**src/rtl/mips_exec_ctrl.sv**
```systemverilog
// Execution controller for the single-cycle MIPS core: debounced step/halt buttons,
// single/burst/run modes, PC breakpoints and a retired-instruction counter.
module mips_exec_ctrl #(
   parameter int PC_WIDTH        = 32,
   parameter int NUM_BP          = 2,
   parameter int BURST_WIDTH     = 8,
   parameter int CNT_WIDTH       = 32,
   parameter int DEBOUNCE_CYCLES = 4,
   localparam int BPI_W          = (NUM_BP > 1) ? $clog2(NUM_BP) : 1
) (
   input  logic                         clk,
   input  logic                         reset,
   input  logic                         step,
   input  logic                         halt,
   input  logic [1:0]                   mode,
   input  logic [BURST_WIDTH-1:0]       burst_count,
   input  logic [NUM_BP*PC_WIDTH-1:0]   bp_addr,
   input  logic [NUM_BP-1:0]            bp_enable,
   input  logic [PC_WIDTH-1:0]          pc,
   input  logic                         clr_count,
   output logic                         cpu_en,
   output logic                         busy,
   output logic                         bp_hit,
   output logic [BPI_W-1:0]             bp_index,
   output logic [CNT_WIDTH-1:0]         instr_count
);

   localparam int DB_W = $clog2(DEBOUNCE_CYCLES + 1);

   localparam logic [1:0] IDLE  = 2'd0;
   localparam logic [1:0] STEP  = 2'd1;
   localparam logic [1:0] BURST = 2'd2;
   localparam logic [1:0] RUN   = 2'd3;

   // Bit 0 is the step button, bit 1 the halt button.
   logic [1:0]      raw, sync1, sync2, filt, filt_d, rise;
   logic [DB_W-1:0] db_cnt [2];

   logic                   step_rise, halt_rise;
   logic [1:0]             state;
   logic [BURST_WIDTH-1:0] burst_cnt;
   logic                   skip_bp;
   logic                   bp_match, stop;
   logic [BPI_W-1:0]       bp_first;

   assign raw = {halt, step};

   // Filter flips only after the synchronised level disagrees for DEBOUNCE_CYCLES cycles in a row.
   always_ff @(posedge clk or negedge reset) begin
      if (!reset) begin
         sync1  <= '0;
         sync2  <= '0;
         filt   <= '0;
         filt_d <= '0;
         for (int i = 0; i < 2; i++) db_cnt[i] <= '0;
      end else begin
         sync1  <= raw;
         sync2  <= sync1;
         filt_d <= filt;
         for (int i = 0; i < 2; i++) begin
            if (sync2[i] != filt[i]) begin
               if (db_cnt[i] == DB_W'(DEBOUNCE_CYCLES - 1)) begin
                  filt[i]   <= sync2[i];
                  db_cnt[i] <= '0;
               end else begin
                  db_cnt[i] <= db_cnt[i] + 1'b1;
               end
            end else begin
               db_cnt[i] <= '0;
            end
         end
      end
   end

   assign rise      = filt & ~filt_d;
   assign step_rise = rise[0];
   assign halt_rise = rise[1];

   // Lowest-index enabled comparator wins.
   always_comb begin
      bp_match = 1'b0;
      bp_first = '0;
      for (int i = NUM_BP - 1; i >= 0; i--) begin
         if (bp_enable[i] && (pc == bp_addr[i*PC_WIDTH +: PC_WIDTH])) begin
            bp_match = 1'b1;
            bp_first = BPI_W'(i);
         end
      end
   end

   assign stop = halt_rise | (bp_match & ~skip_bp);
   assign busy = (state != IDLE);

   always_comb begin
      cpu_en = 1'b0;
      case (state)
         STEP:       cpu_en = 1'b1;
         BURST, RUN: cpu_en = ~stop;
         default:    cpu_en = 1'b0;
      endcase
   end

   always_ff @(posedge clk or negedge reset) begin
      if (!reset) begin
         state     <= IDLE;
         burst_cnt <= '0;
         skip_bp   <= 1'b0;
         bp_hit    <= 1'b0;
         bp_index  <= '0;
      end else begin
         case (state)
            IDLE: begin
               if (!halt_rise && step_rise) begin
                  bp_hit <= 1'b0;
                  case (mode)
                     2'b01: begin
                        if (burst_count != '0) begin
                           state     <= BURST;
                           burst_cnt <= burst_count;
                           skip_bp   <= 1'b1;
                        end
                     end
                     2'b10: begin
                        state   <= RUN;
                        skip_bp <= 1'b1;
                     end
                     default: state <= STEP;
                  endcase
               end
            end
            STEP: state <= IDLE;
            BURST, RUN: begin
               skip_bp <= 1'b0;
               if (halt_rise) begin
                  state <= IDLE;
               end else if (stop) begin
                  // The breakpointed instruction stays uncommitted.
                  state    <= IDLE;
                  bp_hit   <= 1'b1;
                  bp_index <= bp_first;
               end else if (state == BURST) begin
                  burst_cnt <= burst_cnt - 1'b1;
                  if (burst_cnt == BURST_WIDTH'(1)) state <= IDLE;
               end
            end
            default: state <= IDLE;
         endcase
      end
   end

   always_ff @(posedge clk or negedge reset) begin
      if (!reset)         instr_count <= '0;
      else if (clr_count) instr_count <= '0;
      else if (cpu_en)    instr_count <= instr_count + CNT_WIDTH'(1);
   end

endmodule

```
**config.mk**
```make
export PLATFORM = asap7
export DESIGN_NAME = mips_exec_ctrl
export DESIGN_NICKNAME = d
export VERILOG_FILES = /design/src/rtl/mips_exec_ctrl.sv
export SDC_FILE = /design/constraint.sdc
export NUM_CORES = 1
export LEC_CHECK = 0
export BUFFER_PORTS_ARGS = -buffer_cell BUFx3_ASAP7_75t_R
export CAP_MARGIN = 10
export CORE_MARGIN = 1
export CORE_UTILIZATION = 58
export CORNER = TC
export CTS_CLUSTER_DIAMETER = 30
export DETAILED_ROUTE_END_ITERATION = 10
export HOLD_SLACK_MARGIN = 2.0
export PLACE_DENSITY = 0.95
export SKIP_CTS_REPAIR_TIMING = 1
export SYNTH_ARGS = -nofsm -noshare
export SYNTH_HDL_FRONTEND = slang
export SYNTH_SLANG_ARGS = --single-unit
export TNS_END_PERCENT = 10
```
**constraint.sdc**
```tcl
# times in ps, capacitances in fF
create_clock -name clk -period 1060 [get_ports clk]
set_input_delay 53 -clock clk [delete_from_list [all_inputs] [get_ports clk]]
set_output_delay 53 -clock clk [all_outputs]
set_load 5 [all_outputs]
```
**asap7_excerpts/config.mk**
```make
# Some lines of asap7/config.mk
# A value set with ?= is a default, which the design's own settings replace.
export DONT_USE_CELLS          = *x1p*_ASAP7* *xp*_ASAP7*
export DONT_USE_CELLS          += SDF* ICG*
export IO_PLACER_H             ?= M4
export IO_PLACER_V             ?= M5
export PLACE_DENSITY ?= 0.60
export MIN_ROUTING_LAYER       ?= M2
export MIN_CLK_ROUTING_LAYER   ?= M4
export MAX_ROUTING_LAYER       ?= M7
```
**asap7_excerpts/tech.lef**
```lef
# Some lines of asap7/lef/asap7_tech_1x_201209.lef
LAYER M1
  TYPE ROUTING ;
  DIRECTION VERTICAL ;
  PITCH 0.036 ;
  WIDTH 0.018 ;
END M1
LAYER M2
  TYPE ROUTING ;
  DIRECTION HORIZONTAL ;
  WIDTH 0.018 ;
  PITCH 0.045 0.036 ;
END M2
LAYER M3
  TYPE ROUTING ;
  DIRECTION VERTICAL ;
  PITCH 0.036 ;
  WIDTH 0.018 ;
END M3
LAYER M4
  TYPE ROUTING ;
  DIRECTION HORIZONTAL ;
  PITCH 0.048 ;
  WIDTH 0.024 ;
END M4
LAYER M5
  TYPE ROUTING ;
  DIRECTION VERTICAL ;
  PITCH 0.048 ;
  WIDTH 0.024 ;
END M5
LAYER M6
  TYPE ROUTING ;
  DIRECTION HORIZONTAL ;
  PITCH 0.064 ;
  WIDTH 0.032 ;
END M6
LAYER M7
  TYPE ROUTING ;
  DIRECTION VERTICAL ;
  PITCH 0.064 ;
  WIDTH 0.032 ;
  TYPE ROUTING ;
  DIRECTION VERTICAL ;
END M7
# Some lines of asap7/lef/asap7sc7p5t_28_R_1x_220121a.lef
SITE asap7sc7p5t
  CLASS CORE ;
  SIZE 0.054 BY 0.270 ;
END asap7sc7p5t
```
**asap7_excerpts/setRC.tcl**
```tcl
# Some lines of asap7/setRC.tcl
# kohm/um and fF/um, for estimates until the routed wires are extracted.
set_layer_rc -layer M2 -resistance 4.62311E-02 -capacitance 1.84542E-01
set_layer_rc -layer M3 -resistance 3.63251E-02 -capacitance 1.53955E-01
set_layer_rc -layer M4 -resistance 2.03083E-02 -capacitance 1.89434E-01
set_layer_rc -layer M5 -resistance 1.93005E-02 -capacitance 1.71593E-01
set_layer_rc -layer M6 -resistance 1.18619E-02 -capacitance 1.76146E-01
set_layer_rc -layer M7 -resistance 1.25311E-02 -capacitance 1.47030E-01
set_wire_rc -signal -resistance 3.23151E-02 -capacitance 1.73323E-01
set_wire_rc -clock -resistance 5.13971E-02 -capacitance 1.44549E-01
```
**asap7_excerpts/cells.lib**
```liberty
/* Excerpt of the cell library that the flow read, with its values unchanged. Cells: for some kinds
   of gate, the type with the most instances after synthesis of run 1. Some cells of the worst setup
   path after synthesis of run 1 are included. Delay tables are given for some arcs of that path.
   Units and nominal conditions, the same in each file, are given once. Everything else is left out.
   */
/* asap7/lib/NLDM/asap7sc7p5t_AO_RVT_TT_nldm_211120.lib.gz */
library (asap7sc7p5t_AO_RVT_TT_nldm_211120) {
  delay_model : table_lookup;
  capacitive_load_unit (1,ff);
  leakage_power_unit : "1pW";
  time_unit : "1ps";
  voltage_unit : "1V";
  nom_temperature : 25;
  nom_voltage : 0.7;
  operating_conditions (PVT_0P7V_25C) {
    process : 1;
    temperature : 25;
    voltage : 0.7;
  }
  cell (AO21x1_ASAP7_75t_R) {
    area : 0.08748;
    leakage_power () {
      value : 121.333;
    }
    pin (Y) {
      direction : output;
      function : "(A1 * A2) + (B)";
    }
    pin (A1) {
      direction : input;
      capacitance : 0.556025;
    }
    pin (A2) {
      direction : input;
      capacitance : 0.57002;
    }
    pin (B) {
      direction : input;
      capacitance : 0.570737;
    }
  }
}
/* asap7/lib/NLDM/asap7sc7p5t_INVBUF_RVT_TT_nldm_220122.lib.gz */
library (asap7sc7p5t_INVBUF_RVT_TT_nldm_211120) {
  lu_table_template (delay_template_7x7_x1) {
    variable_1 : input_net_transition;
    variable_2 : total_output_net_capacitance;
  }
  cell (BUFx3_ASAP7_75t_R) {
    area : 0.08748;
    pin (Y) {
      direction : output;
      function : "A";
      timing () {
        related_pin : "A";
        timing_sense : positive_unate;
        timing_type : combinational;
        cell_fall (delay_template_7x7_x1) {
          index_1 ("5, 10, 20, 40, 80, 160, 320");
          index_2 ("1.44, 2.88, 5.76, 11.52, 23.04, 46.08, 92.16");
          values ( \
            "16.6395, 18.8667, 22.6254, 29.2754, 41.9648, 67.0208, 116.975", \
            "18.3329, 20.5664, 24.3236, 30.9962, 43.6936, 68.7655, 118.733", \
            "22.0225, 24.2364, 27.9728, 34.4761, 47.1618, 72.2073, 122.171", \
            "28.2286, 30.5576, 34.4179, 41.1153, 53.6814, 78.6843, 128.637", \
            "36.802, 39.3076, 43.3931, 50.3196, 63.009, 88.0221, 137.98", \
            "48.5232, 51.374, 55.7983, 62.9923, 75.8811, 100.929, 150.946", \
            "64.3952, 67.6884, 72.6856, 80.5673, 93.6845, 118.575, 168.232" \
          );
        }
      }
    }
    pin (A) {
      direction : input;
      capacitance : 0.62959;
    }
  }
  cell (INVx1_ASAP7_75t_R) {
    area : 0.04374;
    leakage_power () {
      value : 51.1588;
    }
    pin (Y) {
      direction : output;
      function : "!A";
    }
    pin (A) {
      direction : input;
      capacitance : 0.619928;
    }
  }
}
/* asap7/lib/NLDM/asap7sc7p5t_SEQ_RVT_TT_nldm_220123.lib */
library (asap7sc7p5t_SEQ_RVT_TT_nldm_220123) {
  lu_table_template (delay_template_7x7) {
    variable_1 : input_net_transition;
    variable_2 : total_output_net_capacitance;
  }
  cell (DFFASRHQNx1_ASAP7_75t_R) {
    area : 0.37908;
    leakage_power () {
      value : 288.555;
    }
    pin (QN) {
      direction : output;
      function : "IQN";
      timing () {
        related_pin : "CLK";
        timing_sense : non_unate;
        timing_type : rising_edge;
        cell_fall (delay_template_7x7) {
          index_1 ("5, 10, 20, 40, 80, 160, 320");
          index_2 ("0.72, 1.44, 2.88, 5.76, 11.52, 23.04, 46.08");
          values ( \
            "52.3163, 58.133, 67.2161, 80.6453, 102.26, 141.037, 216.121", \
            "54.0278, 59.8579, 68.9454, 82.3745, 103.994, 142.767, 217.848", \
            "57.3852, 63.2169, 72.3062, 85.7377, 107.359, 146.133, 221.215", \
            "63.0432, 68.8819, 77.9739, 91.4094, 113.046, 151.79, 226.828", \
            "71.2421, 77.1001, 86.1947, 99.6339, 121.274, 160.028, 235.072", \
            "82.509, 88.3227, 97.4044, 110.844, 132.466, 171.227, 246.26", \
            "97.6352, 103.419, 112.47, 125.896, 147.549, 186.348, 261.403" \
          );
        }
      }
    }
    pin (CLK) {
      direction : input;
      capacitance : 0.462899;
    }
    pin (D) {
      direction : input;
      capacitance : 0.561679;
    }
    pin (RESETN) {
      direction : input;
      capacitance : 0.73979;
    }
    pin (SETN) {
      direction : input;
      capacitance : 1.07945;
    }
    ff (IQN,IQNN) {
      clear : "!SETN";
      clocked_on : "CLK";
      next_state : "!D";
      preset : "!RESETN";
    }
  }
}
/* asap7/lib/NLDM/asap7sc7p5t_SIMPLE_RVT_TT_nldm_211120.lib.gz */
library (asap7sc7p5t_SIMPLE_RVT_TT_nldm_211120) {
  lu_table_template (delay_template_7x7_x1) {
    variable_1 : input_net_transition;
    variable_2 : total_output_net_capacitance;
  }
  cell (NAND2x1_ASAP7_75t_R) {
    area : 0.08748;
    leakage_power () {
      value : 91.2355;
    }
    pin (Y) {
      direction : output;
      function : "(!A) + (!B)";
    }
    pin (A) {
      direction : input;
      capacitance : 0.990183;
    }
    pin (B) {
      direction : input;
      capacitance : 0.990331;
    }
  }
  cell (OR4x1_ASAP7_75t_R) {
    area : 0.10206;
    pin (Y) {
      direction : output;
      function : "(A) + (B) + (C) + (D)";
      timing () {
        related_pin : "C";
        timing_sense : positive_unate;
        timing_type : combinational;
        cell_fall (delay_template_7x7_x1) {
          index_1 ("5, 10, 20, 40, 80, 160, 320");
          index_2 ("0.72, 1.44, 2.88, 5.76, 11.52, 23.04, 46.08");
          values ( \
            "35.9731, 40.037, 46.6531, 57.6871, 77.3839, 115.103, 189.812", \
            "37.0221, 41.0928, 47.6996, 58.7343, 78.4318, 116.153, 190.878", \
            "39.0437, 43.1296, 49.7185, 60.7637, 80.4681, 118.192, 192.902", \
            "42.902, 46.9748, 53.553, 64.5761, 84.3151, 121.999, 196.723", \
            "48.9047, 53.1594, 59.9944, 71.2785, 91.1183, 128.847, 203.599", \
            "57.799, 62.252, 69.3914, 80.9664, 101.113, 139.253, 214.079", \
            "72.4638, 77.395, 85.0351, 97.0847, 117.632, 155.857, 231.049" \
          );
        }
      }
    }
    pin (A) {
      direction : input;
      capacitance : 0.596175;
    }
    pin (B) {
      direction : input;
      capacitance : 0.551855;
    }
    pin (C) {
      direction : input;
      capacitance : 0.547777;
    }
    pin (D) {
      direction : input;
      capacitance : 0.567232;
    }
  }
  cell (XNOR2x2_ASAP7_75t_R) {
    area : 0.16038;
    leakage_power () {
      value : 236.537;
    }
    pin (Y) {
      direction : output;
      function : "(A * B) + (!A * !B)";
    }
    pin (A) {
      direction : input;
      capacitance : 0.972655;
    }
    pin (B) {
      direction : input;
      capacitance : 0.940348;
    }
  }
}
```
After elaboration in Yosys (flattened, before gate mapping)
Index checks and enable logic that the tools add are counted.

Bits in registers: 59. Input bits: 113. Output and inout bits: 36. Word-level logic and storage cells: 97.

Add/subtract/negate cells: 4. Eq/ne operators: 23. Mux-type cells: 33. Bitwise gates (word level): 7. Reduce and logical (&&, ||, !) cells: 17.

Operators by type and width (count): 32-bit equality test (2); 32-bit 2-to-1 mux (2); 8-bit 2-to-1 mux (6); 32-bit by 1-bit adder with 32-bit output, second input constant (1); 8-bit case mux with 2 select lines (1); 2-bit 2-to-1 mux (6); 3-bit 2-to-1 mux (4); 2-bit != test, second input constant (6); 4-bit AND reduction (3); 8-bit by 1-bit equality test with 1-bit output, second input constant (1); 1-bit 2-to-1 mux (8); 4-bit != test, second input constant (2); 1-bit case mux with 2 select lines (4); 8-bit nonzero test (1); 8-bit by 1-bit subtractor with 8-bit output, second input constant (1); 7-bit AND reduction (1); 3-bit by 1-bit adder with 3-bit output, second input constant (2); 2-bit equality test, second input constant (3); 3-bit by 2-bit equality test with 1-bit output, second input constant (2); 2-bit case mux with 3 select lines (1); 2-bit nonzero test (3); 2-bit by 1-bit equality test with 1-bit output, second input constant (2); 2-bit case mux with 2 select lines (1); 2-bit AND reduction (2); other kinds (14) (19).

Logic depth before layout (Yosys ltp)
Gate-level depths: netlist of run 1.

Depth in word-level cells: 10. Mapped depth: 11. Depth with buffers taken out: 9.

Worst setup path before layout of run 1
Ideal clock, no wire load.

Path kind: flip-flop to flip-flop. Start point: reg instr_count[3]. End point: reg instr_count[28]. Setup time: 28.2 ps. Arrival: 404.2 ps. Data required time: 1031.8 ps. Setup slack: 627.6 ps. Cell stages (with the launch flop): 12. Path buffers: 3. Clock period less this slack: 432.4 ps. Cells stage by stage: DFFASRHQNx1 > OR5x1 > BUFx3 > OR4x1 > BUFx3 > OR4x1 > OR3x1 > BUFx6f > OR3x1 > OR3x1 > OA21x2 > AOI211x1.

Word-level cells in the longest chain between the ends: 3.

Ends and longest elaborated chain: from (decl) (line 25) `output logic [CNT_WIDTH-1:0] instr_count`; from (signal assigned) (line 154) `else if (cpu_en) instr_count <= instr_count + CNT_WIDTH'(1);`; 32-bit by 1-bit adder with 32-bit output (line 154); 32-bit 2-to-1 mux (line 154); 32-bit 2-to-1 mux (line 153) `else if (clr_count) instr_count <= '0;`.

No other way between the ends. The select of a mux whose other input is x is not followed. A chain may end at the register's enable or synchronous reset.

Worst setup path in the final report of run 1
Start point: reg state[1]. End point: out cpu_en.

Word-level cells in the longest chain between the ends: 3. Elaborated cells on any way between the ends: 5.

Ends and longest elaborated chain: from (decl) (line 40) `logic [1:0] state;`; from (signal assigned) (line 105) `state <= IDLE;`; from (signal assigned) (line 118) `state <= BURST;`; from (signal assigned) (line 124) `state <= RUN;`; 2-bit equality test (line 96) `case (state)`; 2-bit OR reduction (line 96); 1-bit case mux with 2 select lines * (line 96); to (decl) (line 21) `output logic cpu_en,`.

Every way passes the cells marked *; elsewhere a longest branch is shown, timed or not.

Use of the excerpt's cells after synthesis of run 1
Cells by type: INVx1 (count 96, area of all instances 4.199 µm²); DFFASRHQNx1 (count 59, area of all instances 22.366 µm²); XNOR2x2 (count 41, area of all instances 6.576 µm²); NAND2x1 (count 27, area of all instances 2.362 µm²); AO21x1 (count 25, area of all instances 2.187 µm²); OR4x1 (count 10, area of all instances 1.021 µm²); BUFx3 (count 2, area of all instances 0.175 µm²); other types (30) (count 253, area of all instances 28.402 µm²); total (count 513, area of all instances 67.287 µm²).

Cell delays on the worst setup path before layout of run 1
Ideal clock, no wire load.

Path kind: flip-flop to flip-flop. Launch clock arrival: 0.0 ps.

Arcs: DFFASRHQNx1 (arc CLK->QN, edge in and out rise->fall, input transition 0.0 ps, output load 2.85 fF, arc delay 65.3 ps, output arrival 65.3 ps); OR5x1 (arc D->Y, edge in and out fall->fall, input transition 37.9 ps, output load 0.63 fF, arc delay 50.5 ps, output arrival 115.7 ps); BUFx3 (arc A->Y, edge in and out fall->fall, input transition 15.6 ps, output load 5.14 fF, arc delay 25.5 ps, output arrival 141.3 ps); OR4x1 (arc A->Y, edge in and out fall->fall, input transition 16.2 ps, output load 0.63 fF, arc delay 33.5 ps, output arrival 174.7 ps); BUFx3 (arc A->Y, edge in and out fall->fall, input transition 13.4 ps, output load 5.94 fF, arc delay 25.8 ps, output arrival 200.5 ps); OR4x1 (arc C->Y, edge in and out fall->fall, input transition 17.9 ps, output load 2.19 fF, arc delay 46.1 ps, output arrival 246.7 ps); OR3x1 (arc C->Y, edge in and out fall->fall, input transition 24.3 ps, output load 1.20 fF, arc delay 34.4 ps, output arrival 281.0 ps); BUFx6f (arc A->Y, edge in and out fall->fall, input transition 15.7 ps, output load 5.75 fF, arc delay 21.9 ps, output arrival 302.9 ps); OR3x1 (arc C->Y, edge in and out fall->fall, input transition 11.3 ps, output load 1.57 fF, arc delay 33.5 ps, output arrival 336.4 ps); OR3x1 (arc C->Y, edge in and out fall->fall, input transition 18.5 ps, output load 0.58 fF, arc delay 30.2 ps, output arrival 366.6 ps); OA21x2 (arc A2->Y, edge in and out fall->fall, input transition 11.6 ps, output load 0.88 fF, arc delay 24.3 ps, output arrival 390.9 ps); AOI211x1 (arc B->Y, edge in and out fall->rise, input transition 10.3 ps, output load 0.56 fF, arc delay 13.3 ps, output arrival 404.2 ps).

Arrival: 404.2 ps. Data required time: 1031.8 ps. Setup slack: 627.6 ps.

==> reports/summary.txt, run 1 <==
most common cell after layout, fill and taps aside -> BUFx3
Adder-Cell Fraction of Synth Area -> 0%
reg-to-reg slack, setup -> 591 ps
Fillers -> 510
Critical Path AT -> 459 ps
Max Cap Viol -> 0
Leak -> 65.5 nW
final cycle utilization of the critical path -> 48.3%
Setup crit start kind -> flip-flop
f_max -> 1.95 GHz
Num CTS Buffers -> 9
Syn Area/Cell -> 0.131 um2
crit-path cells -> INVx1 > OA21x2 > AOI21x1 > INVx2 > BUFx3
Remaining DRCs -> 0
Final Setup Violations -> 0
Yosys cell types -> 37
vias -> 5843
share of layout cells above drive strength 1 -> 39.2%
CTS tree -> done
fin crit period -> 512 ps
RR Endpoint -> instr_count[28]
Post-Synthesis Cell Area -> 67.3 um2
CTS max path bufs -> 2
fin cells -> 798
path type of the worst setup path -> reg -> out
Overall Power -> 0.000250 W
H-tree depth -> 3
largest family of logic cells by synthesized area -> compound AO/OA/AOI/OAI gates
Rows -> 39
Core ar. -> 113 um2
PD cells -> 2910 mW/mm2
Slew @ Worst Pin -> 207 ps
vias in the first global route -> 5614
IR drop worst, VDD -> 1.80 mV
drt via density -> 7.32
Setup TNS -> 0 ps
Die Ht -> 12.8 um
ant diodes -> 0
Reg-to-Reg Start -> instr_count[3]
post-DP HPWL -> 1.36 mm
Worst Skew -> 4.53 ps
final WL -> 1.64 mm
Worst slew margin -> 35.4%
Clock Latency Late Sink -> 62 ps
Simple-Gate Fraction of Synth Area -> 22.6%
compound-cell area share of the yosys netlist -> 24.4%
Finished Cell Area -> 85.9 um2
most frequent cells in the layout -> 148 x BUFx3, 96 x INVx1, 59 x DFFASRHQNx1, 59 x TIEHIx1, 41 x XNOR2x2
highest-delay cell along the critical path -> DFFASRHQNx1
Die Wd -> 12.8 um
R2R depth -> 8
RePlAce Congestion -> 0.600
grt ovf -> 0
Slew Limit Fails -> 0
fin nets -> 828
IO buf count -> 148
routed len/inst -> 2.06 um
Worst Path Required -> 1007 ps
Layout Utilization -> 76.3%
Critical Path Fanout Max -> 34
Yosys warnings -> 1
Top-Level Pins -> 149
All-Layer GR Usage -> 12.4%
Crit. End Element -> primary output
Detail Route Antenna Nets -> 0
Placed Area -> 83.8 um2
Post-Syn Instances -> 513
Initial Util -> 59.8%
Clk pin slew, worst setup/hold paths -> 20 ps
XOR/XNOR Fraction of Synth Area -> 11.2%
Synth Register Bits -> 59
Top FF cell, synth -> DFFASRHQNx1
Clock Sinks -> 59
pin count of the biggest net entering global routing -> 60
final hold vios -> 0
root buf cell -> BUFx4
Inst Count DP -> 780
RSZ-0062 raised after global routing -> false
run status -> completed
P&R area growth vs syn -> 27.7%
Die Area -> 163 um2
CP max stage delay -> 105 ps
first drt pass iteration count -> 4
FFs w/ async S/R, synth -> 100%
Worst Hold Class -> in -> async
sequential-to-total area share from yosys stat -> 33.2%
Starting DRT DRC Count -> 169
first-pass GRT wire length -> 2.64 mm
[worst max path at each step]
stage,endpoint,startpoint
after floorplan,instr_count[28],instr_count[3]
after global placement,cpu_en,pc[28]
after detailed placement,cpu_en,pc[28]
after CTS,cpu_en,state[1]
after global routing,cpu_en,state[1]
final,cpu_en,state[1]
[layer usage]
metal,routed length (um),global-route usage (%),up-vias
M1,-,-,2161
M2,484,25.6,3000
M3,829,26.0,573
M4,230,4.06,107
M5,98,5.04,2
M6,0,0,0
M7,0,0,-
[worst max-delay path: cells and delay by family, from the launching register on]
kind / cells / cell delay [ps]
buf+inv: 3 / 193
flops: 1 / 105
compound gates: 2 / 94
[final cells by class]
cell class              instances  area, um2  share of cell area (%)
multi-input cells             338       39.2                    45.6
well taps                      78       2.27                    2.65
clock inverters                 2      0.175                   0.204
flip-flops and latches         59       22.4                    26.0
repair buffers                151       13.3                    15.5
inverters                      97       4.26                    4.96
tie cells                      59       2.58                    3.00
clock buffers                  14       1.75                    2.04
[report_power, final]
part           switching, W  total (W)  internal [W]
clock             0.0000241  0.0000553     0.0000312
sequential        0.0000149  0.0000774     0.0000625
combinational     0.0000621   0.000117     0.0000550
total              0.000101   0.000250      0.000149
[logic make-up after synthesis]
group | count (synthesis)
other | 1
XOR/XNOR | 47
AO/OA/AOI/OAI | 133
buffers and inverters | 115
flip-flops | 59
AND/OR/NAND/NOR | 158
[metrics by stage]
stage               hold WS, ps  setup WS (ps)
floorplan                  31.8            628
global placement           46.8            493
detailed placement         48.1            581
CTS                       -11.0            552
global route               3.35            529
finish                     5.87            548
[cells in the mapped netlist (8+ instances only)]
| cell | instances | share of area (%) |
|---|---|---|
| DFFASRHQNx1 | 59 | 33 |
| BUFx2 | 15 | 1.6 |
| AOI22x1 | 19 | 4.1 |
| NAND2x1 | 27 | 3.5 |
| OA211x2 | 19 | 3.3 |
| AO21x1 | 25 | 3.3 |
| AND4x1 | 21 | 3.2 |
| XNOR2x2 | 41 | 9.8 |
| OAI22x1 | 9 | 2.0 |
| AND5x1 | 12 | 2.1 |
| NOR2x1 | 16 | 2.1 |
| OR4x1 | 10 | 1.5 |
| AOI21x1 | 8 | 1.4 |
| INVx1 | 96 | 6.2 |
| OR3x1 | 13 | 1.7 |
| AND2x2 | 18 | 2.3 |
| OA21x2 | 10 | 1.5 |
| AND3x1 | 21 | 2.7 |
| OR2x2 | 8 | 1.0 |
| AO22x1 | 9 | 1.8 |
| OAI21x1 | 10 | 1.7 |
[sequential cells by signal, indices dropped and copies added, names as in the netlist]
register / count
sync1: 2
filt: 2
bp_hit: 1
db_cnt: 6
bp_index: 1
instr_count: 32
state: 2
skip_bp: 1
filt_d: 2
sync2: 2
burst_cnt: 8
(Power assumes the default switching activity.)
==> run 2: changes to the inputs <==
- CORE_UTILIZATION: 58 -> 54
- clock period: 1060 -> 500 ps (I/O delays scaled with it)
==> reports/summary.txt, run 2 (synthesis results as in run 1) <==
final hold vios -> 0 (unchanged)
IR drop worst, VDD -> 5.54 mV (+210%)
M3 WL post-DR -> 843 um (+1.7%)
Leak -> 65.7 nW (+0.28%)
path type of the worst setup path -> reg -> reg
fin crit period -> 439 ps
Crit. End Element -> flip-flop
Die Wd -> 13.2 um (+3.1%)
CTS max path bufs -> 2 (unchanged)
Top-Level Pins -> 149 (unchanged)
RSZ-0062 raised after global routing -> false
Crit path depth -> 8 (+3)
Worst Path Required -> 538 ps (-469 ps)
Setup crit start kind -> flip-flop
Clock Latency Late Sink -> 60 ps (-2 ps)
Worst Skew -> 3.94 ps (-0.592 ps)
Worst Hold Class -> in -> async
Largest Register -> instr_count
ant diodes -> 0 (unchanged)
DP Worst Slack -> 66.8 ps (-514 ps)
fin nets -> 845 (+2.1%)
wl on M2 -> 508 um (+5.0%)
reg-to-reg slack, setup -> 61 ps (-530 ps)
Slew Limit Fails -> 0 (unchanged)
Critical Path AT -> 477 ps (+17 ps)
run status -> completed
Final WS setup -> 61.4 ps (-486 ps)
CP delay by family, top -> simple AND/OR/NAND/NOR gates
Critical path buffers and inverters -> 0 (-3)
M4 routed WL -> 210 um (-8.7%)
post-DP HPWL -> 1.37 mm (+0.56%)
grt ovf -> 0 (unchanged)
root buf cell -> BUFx4
P&R area growth vs syn -> 28.6%
crit-path cells -> OR5x1 > OR4x1 > OR4x1 > OR3x1 > OR3x1 > OR3x1 > OA21x2 > AOI211x1
final cycle utilization of the critical path -> 87.7%
vias -> 5991 (+2.5%)
final WL -> 1.67 mm (+1.8%)
Num CTS Buffers -> 9 (unchanged)
most frequent cells in the layout -> 151 x BUFx3, 96 x INVx1, 59 x DFFASRHQNx1, 59 x TIEHIx1, 41 x XNOR2x2
f_max -> 2.28 GHz
R2R depth -> 8 (unchanged)
Reg-to-Reg Start -> instr_count[3]
most common cell after layout, fill and taps aside -> BUFx3
Rows -> 41 (+5.1%)
RR Endpoint -> instr_count[28]
Worst Setup EP -> instr_count[28]
CP max stage delay -> 76 ps (-29 ps)
Setup TNS -> 0 ps (unchanged)
Critical Path Fanout Max -> 9 (-74%)
pin count of the biggest net entering global routing -> 60 (unchanged)
H-tree depth -> 3 (unchanged)
Die Ht -> 13.2 um (+3.1%)
Slew @ Worst Pin -> 182 ps (-24.2 ps)
Die Area -> 173 um2 (+6.2%)
most used cell, CP -> OR3x1
Clk pin slew, worst setup/hold paths -> 19 ps (about the same)
max FFs per register -> 32 (unchanged)
routed len/inst -> 2.05 um (-0.48%)
first-pass GRT wire length -> 2.62 mm (-0.80%)
Fillers -> 576 (+13%)
highest-delay cell along the critical path -> OR5x1
Worst slew margin -> 43.0% (+7.6 points)
PD cells -> 5790 mW/mm2 (+99%)
RePlAce Congestion -> 0.550 (-8.2%)
vias in the first global route -> 5705 (+1.6%)
share of layout cells above drive strength 1 -> 40.3% (+1.2 points)
IO buf count -> 148 (unchanged)
largest registers -> instr_count (32), burst_cnt (8), db_cnt (6)
Clock Sinks -> 59 (unchanged)
Initial Util -> 54.6% (-5.1 points)
CTS tree -> done
Detail Route Antenna Nets -> 0 (unchanged)
Core ar. -> 123 um2 (+9.4%)
Critical path origin -> instr_count[3]
first drt pass iteration count -> 4 (unchanged)
Remaining DRCs -> 0 (unchanged)
drt via density -> 7.34 (+0.27%)
All-Layer GR Usage -> 11.4% (-0.93 points)
Max Cap Viol -> 0 (unchanged)
Final Setup Violations -> 0 (unchanged)
Starting DRT DRC Count -> 161 (-4.7%)
==> run 2: through the flow <==
| stage | cell area, um2 | utilization [%] | instances | power (W) | hold slack [ps] |
|---|---|---|---|---|---|
| floorplan | 69.8 | - | 571 | 0.000360 | 3.84 |
| global placement | 84.0 | 68.2 | 786 | 0.000404 | 29.2 |
| detailed placement | 84.0 | 68.2 | 786 | 0.000410 | 29.2 |
| CTS | 85.3 | 69.3 | 799 | 0.000497 | -36.3 |
| global route | 86.6 | 70.3 | 816 | 0.000519 | 6.91 |
| finish | 86.6 | 70.3 | 816 | 0.000501 | 5.17 |
==> run 2: layout make-up <==
| type | instances | area [um2] | share of cell area, % |
|---|---|---|---|
| Multi-Input combinational cell | 338 | 39.2 | 45.3 |
| Tap cell | 82 | 2.39 | 2.76 |
| Sequential cell | 59 | 22.4 | 25.8 |
| Timing Repair Buffer | 168 | 14.4 | 16.7 |
| Clock buffer | 13 | 1.31 | 1.52 |
| Inverter | 97 | 4.26 | 4.92 |
| Tie cell | 59 | 2.58 | 2.98 |
==> run 2: worst min-delay path by stage <==
stage          slack, ps  startpoint               to
5_1_grt                7   clr_count  instr_count[23]
4_1_cts              -36        step         sync1[0]
2_1_floorplan          4       reset           bp_hit
6_report               5       reset   instr_count[9]
3_5_place_dp          29        step         sync1[0]
3_3_place_gp          29        halt         sync1[1]
==> run 2: worst reg2reg max path, stage by stage (launching register included) <==
cell,delay (ps)
DFFASRHQNx1,74
OR5x1,77
OR4x1,49
OR4x1,48
OR3x1,56
OR3x1,43
OR3x1,32
OA21x2,25
AOI211x1,14
==> run 2: layer usage <==
metal / GRT usage (%) / vias to the layer above / share of wire [%]
M1: - / 2192 / -
M2: 23.2 / 3153 / 30
M3: 24.4 / 532 / 50
M4: 3.25 / 114 / 13
M5: 5.18 / 0 / 6.5
M6: 0 / 0 / 0
M7: 0 / - / 0
==> run 2: where the power goes <==
part	internal [W]	total, W	switching, W
logic	0.000115	0.000251	0.000136
clock network	0.0000447	0.0000890	0.0000443
registers	0.000133	0.000161	0.0000285
total	0.000293	0.000501	0.000208
==> run 3: changes to the inputs <==
--- a/config.mk
+++ b/config.mk
@@ -15,3 +15,3 @@
 export HOLD_SLACK_MARGIN = 2.0
-export PLACE_DENSITY = 0.95
+export PLACE_DENSITY_LB_ADDON = 0.1
 export SKIP_CTS_REPAIR_TIMING = 1
--- a/constraint.sdc
+++ b/constraint.sdc
@@ -4,2 +4,2 @@
 set_output_delay 25 -clock clk [all_outputs]
-set_load 5 [all_outputs]
+set_load 0.5 [all_outputs]
==> reports/summary.txt, run 3 (synthesis results as in run 1) <==
fin crit period -> 435 ps (-3.54 ps)
Top-Level Pins -> 149 (unchanged)
Worst Skew -> 4.28 ps (+0.335 ps)
largest registers -> instr_count (32), burst_cnt (8), db_cnt (6)
RSZ-0062 raised after global routing -> false
PD cells -> 5980 mW/mm2 (+3.3%)
Finished Cell Area -> 87.2 um2 (+0.79%)
Clock Latency Late Sink -> 62 ps (+2 ps)
final hold vios -> 0 (unchanged)
H-tree depth -> 3 (unchanged)
final WL -> 1.62 mm (-3.0%)
IO buf count -> 148 (unchanged)
max FFs per register -> 32 (unchanged)
path type of the worst setup path -> reg -> reg
RePlAce Congestion -> 0.554 (+0.67%)
Starting DRT DRC Count -> 102 (-37%)
fin cells -> 820 (+0.49%)
ant diodes -> 0 (unchanged)
Die Area -> 173 um2 (unchanged)
M4 routed WL -> 190 um (-9.5%)
Reg area -> 22.4 um2 (unchanged)
Worst slew margin -> 42.8% (-0.15 points)
Worst Path Required -> 541 ps (+3 ps)
Placed Area -> 84.0 um2 (unchanged)
pin count of the biggest net entering global routing -> 60 (unchanged)
vias -> 5750 (-4.0%)
Overall Power -> 0.000522 W (+4.1%)
grt ovf -> 0 (unchanged)
Slew @ Worst Pin -> 183 ps (+0.467 ps)
Setup crit start kind -> flip-flop
Core ar. -> 123 um2 (unchanged)
Clk pin slew, worst setup/hold paths -> 22 ps (+2 ps)
Fillers -> 700 (+22%)
CTS max path bufs -> 2 (unchanged)
Max Cap Viol -> 0 (unchanged)
Critical Path AT -> 476 ps (about the same)
Num CTS Buffers -> 9 (unchanged)
Die Wd -> 13.2 um (unchanged)
Worst Hold Class -> in -> async
first-pass GRT wire length -> 2.63 mm (+0.61%)
area of the multi-input gates -> 39.2 um2 (unchanged)
drt via density -> 7.01 (-4.5%)
M3 WL post-DR -> 782 um (-7.2%)
Inst Count DP -> 786 (unchanged)
Setup TNS -> 0 ps (unchanged)
All-Layer GR Usage -> 11.5% (+0.037 points)
root buf cell -> BUFx4
first drt pass iteration count -> 4 (unchanged)
f_max -> 2.30 GHz (+0.81%)
Leak -> 66.7 nW (+1.5%)
P&R area growth vs syn -> 29.7%
post-DP HPWL -> 1.35 mm (-1.4%)
CTS tree -> done
most common cell after layout, fill and taps aside -> BUFx3
Critical Path Fanout Max -> 9 (unchanged)
Slew Limit Fails -> 0 (unchanged)
Remaining DRCs -> 0 (unchanged)
wl on M2 -> 552 um (+8.7%)
Clock Sinks -> 59 (unchanged)
Rows -> 41 (unchanged)
most frequent cells in the layout -> 151 x BUFx3, 96 x INVx1, 59 x DFFASRHQNx1, 59 x TIEHIx1, 41 x XNOR2x2
Crit. End Element -> flip-flop
Detail Route Antenna Nets -> 0 (unchanged)
run status -> completed
Layout Utilization -> 70.9% (+0.56 points)
Largest Register -> instr_count
Die Ht -> 13.2 um (unchanged)
Initial Util -> 54.6% (unchanged)
routed len/inst -> 1.98 um (-3.5%)
share of layout cells above drive strength 1 -> 40.7% (+0.32 points)
IR drop worst, VDD -> 5.21 mV (-6.0%)
final cycle utilization of the critical path -> 87.0% (-0.71 points)
vias in the first global route -> 5681 (-0.42%)
fin nets -> 846 (+0.12%)
Final Setup Violations -> 0 (unchanged)
-- run 3: changes by cell type in the layout (fill, tap and decap cells not counted), sizes merged --
cell	delta
BUF	+2
INV	+2
-- run 3: power breakdown --
group | internal (W) | switching (W) | leakage (nW)
combinational | 0.000115 | 0.000127 | 55.1
clock | 0.0000661 | 0.0000522 | 2.44
sequential | 0.000132 | 0.0000290 | 9.12
total | 0.000314 | 0.000208 | 66.7
-- run 3: worst paths after layout --
path	startpoint	cells past startpoint	to	slack, ps
min reg2reg	sync1[1]	1	sync2[1]	47
min in group clk	clr_count	4	instr_count[23]	6
max	instr_count[3]	8	instr_count[28]	65
max reg2reg	instr_count[3]	8	instr_count[28]	65
min	reset	2	instr_count[8]	3
max in group asynchronous	reset	3	instr_count[10]	421
-- run 3: layout make-up --
type	instances	area share (%)
multi-input combinational	338	44.9
sequential	59	25.6
timing repair buffer	169	16.6
inverter	97	4.88
tie	59	2.96
tap	82	2.74
clock buffer	14	2.01
clock inverter	2	0.201
-- run 3: critical path: stages, from the launching register on --
cell and delay, ps:
DFFASRHQNx1 74, OR5x1 76, OR4x1 47, OR4x1 48, OR3x1 56, OR3x1 42, OR3x1 31, OA21x2 25
AOI211x1 14
-- run 3: metal layers --
layer | part of all wire [%] | GRT usage, %
M6 | 0 | 0
M5 | 6.0 | 5.13
M2 | 34 | 24.2
M3 | 48 | 22.7
M4 | 12 | 4.63
M7 | 0 | 0
-- run 3: metrics by stage --
stage,hold slack [ps],setup WS [ps]
floorplan,3.84,67.4
global placement,29.1,72.7
detailed placement,29.3,69.5
CTS,-39.5,66.9
global route,2.67,53.7
finish,3.06,65.0
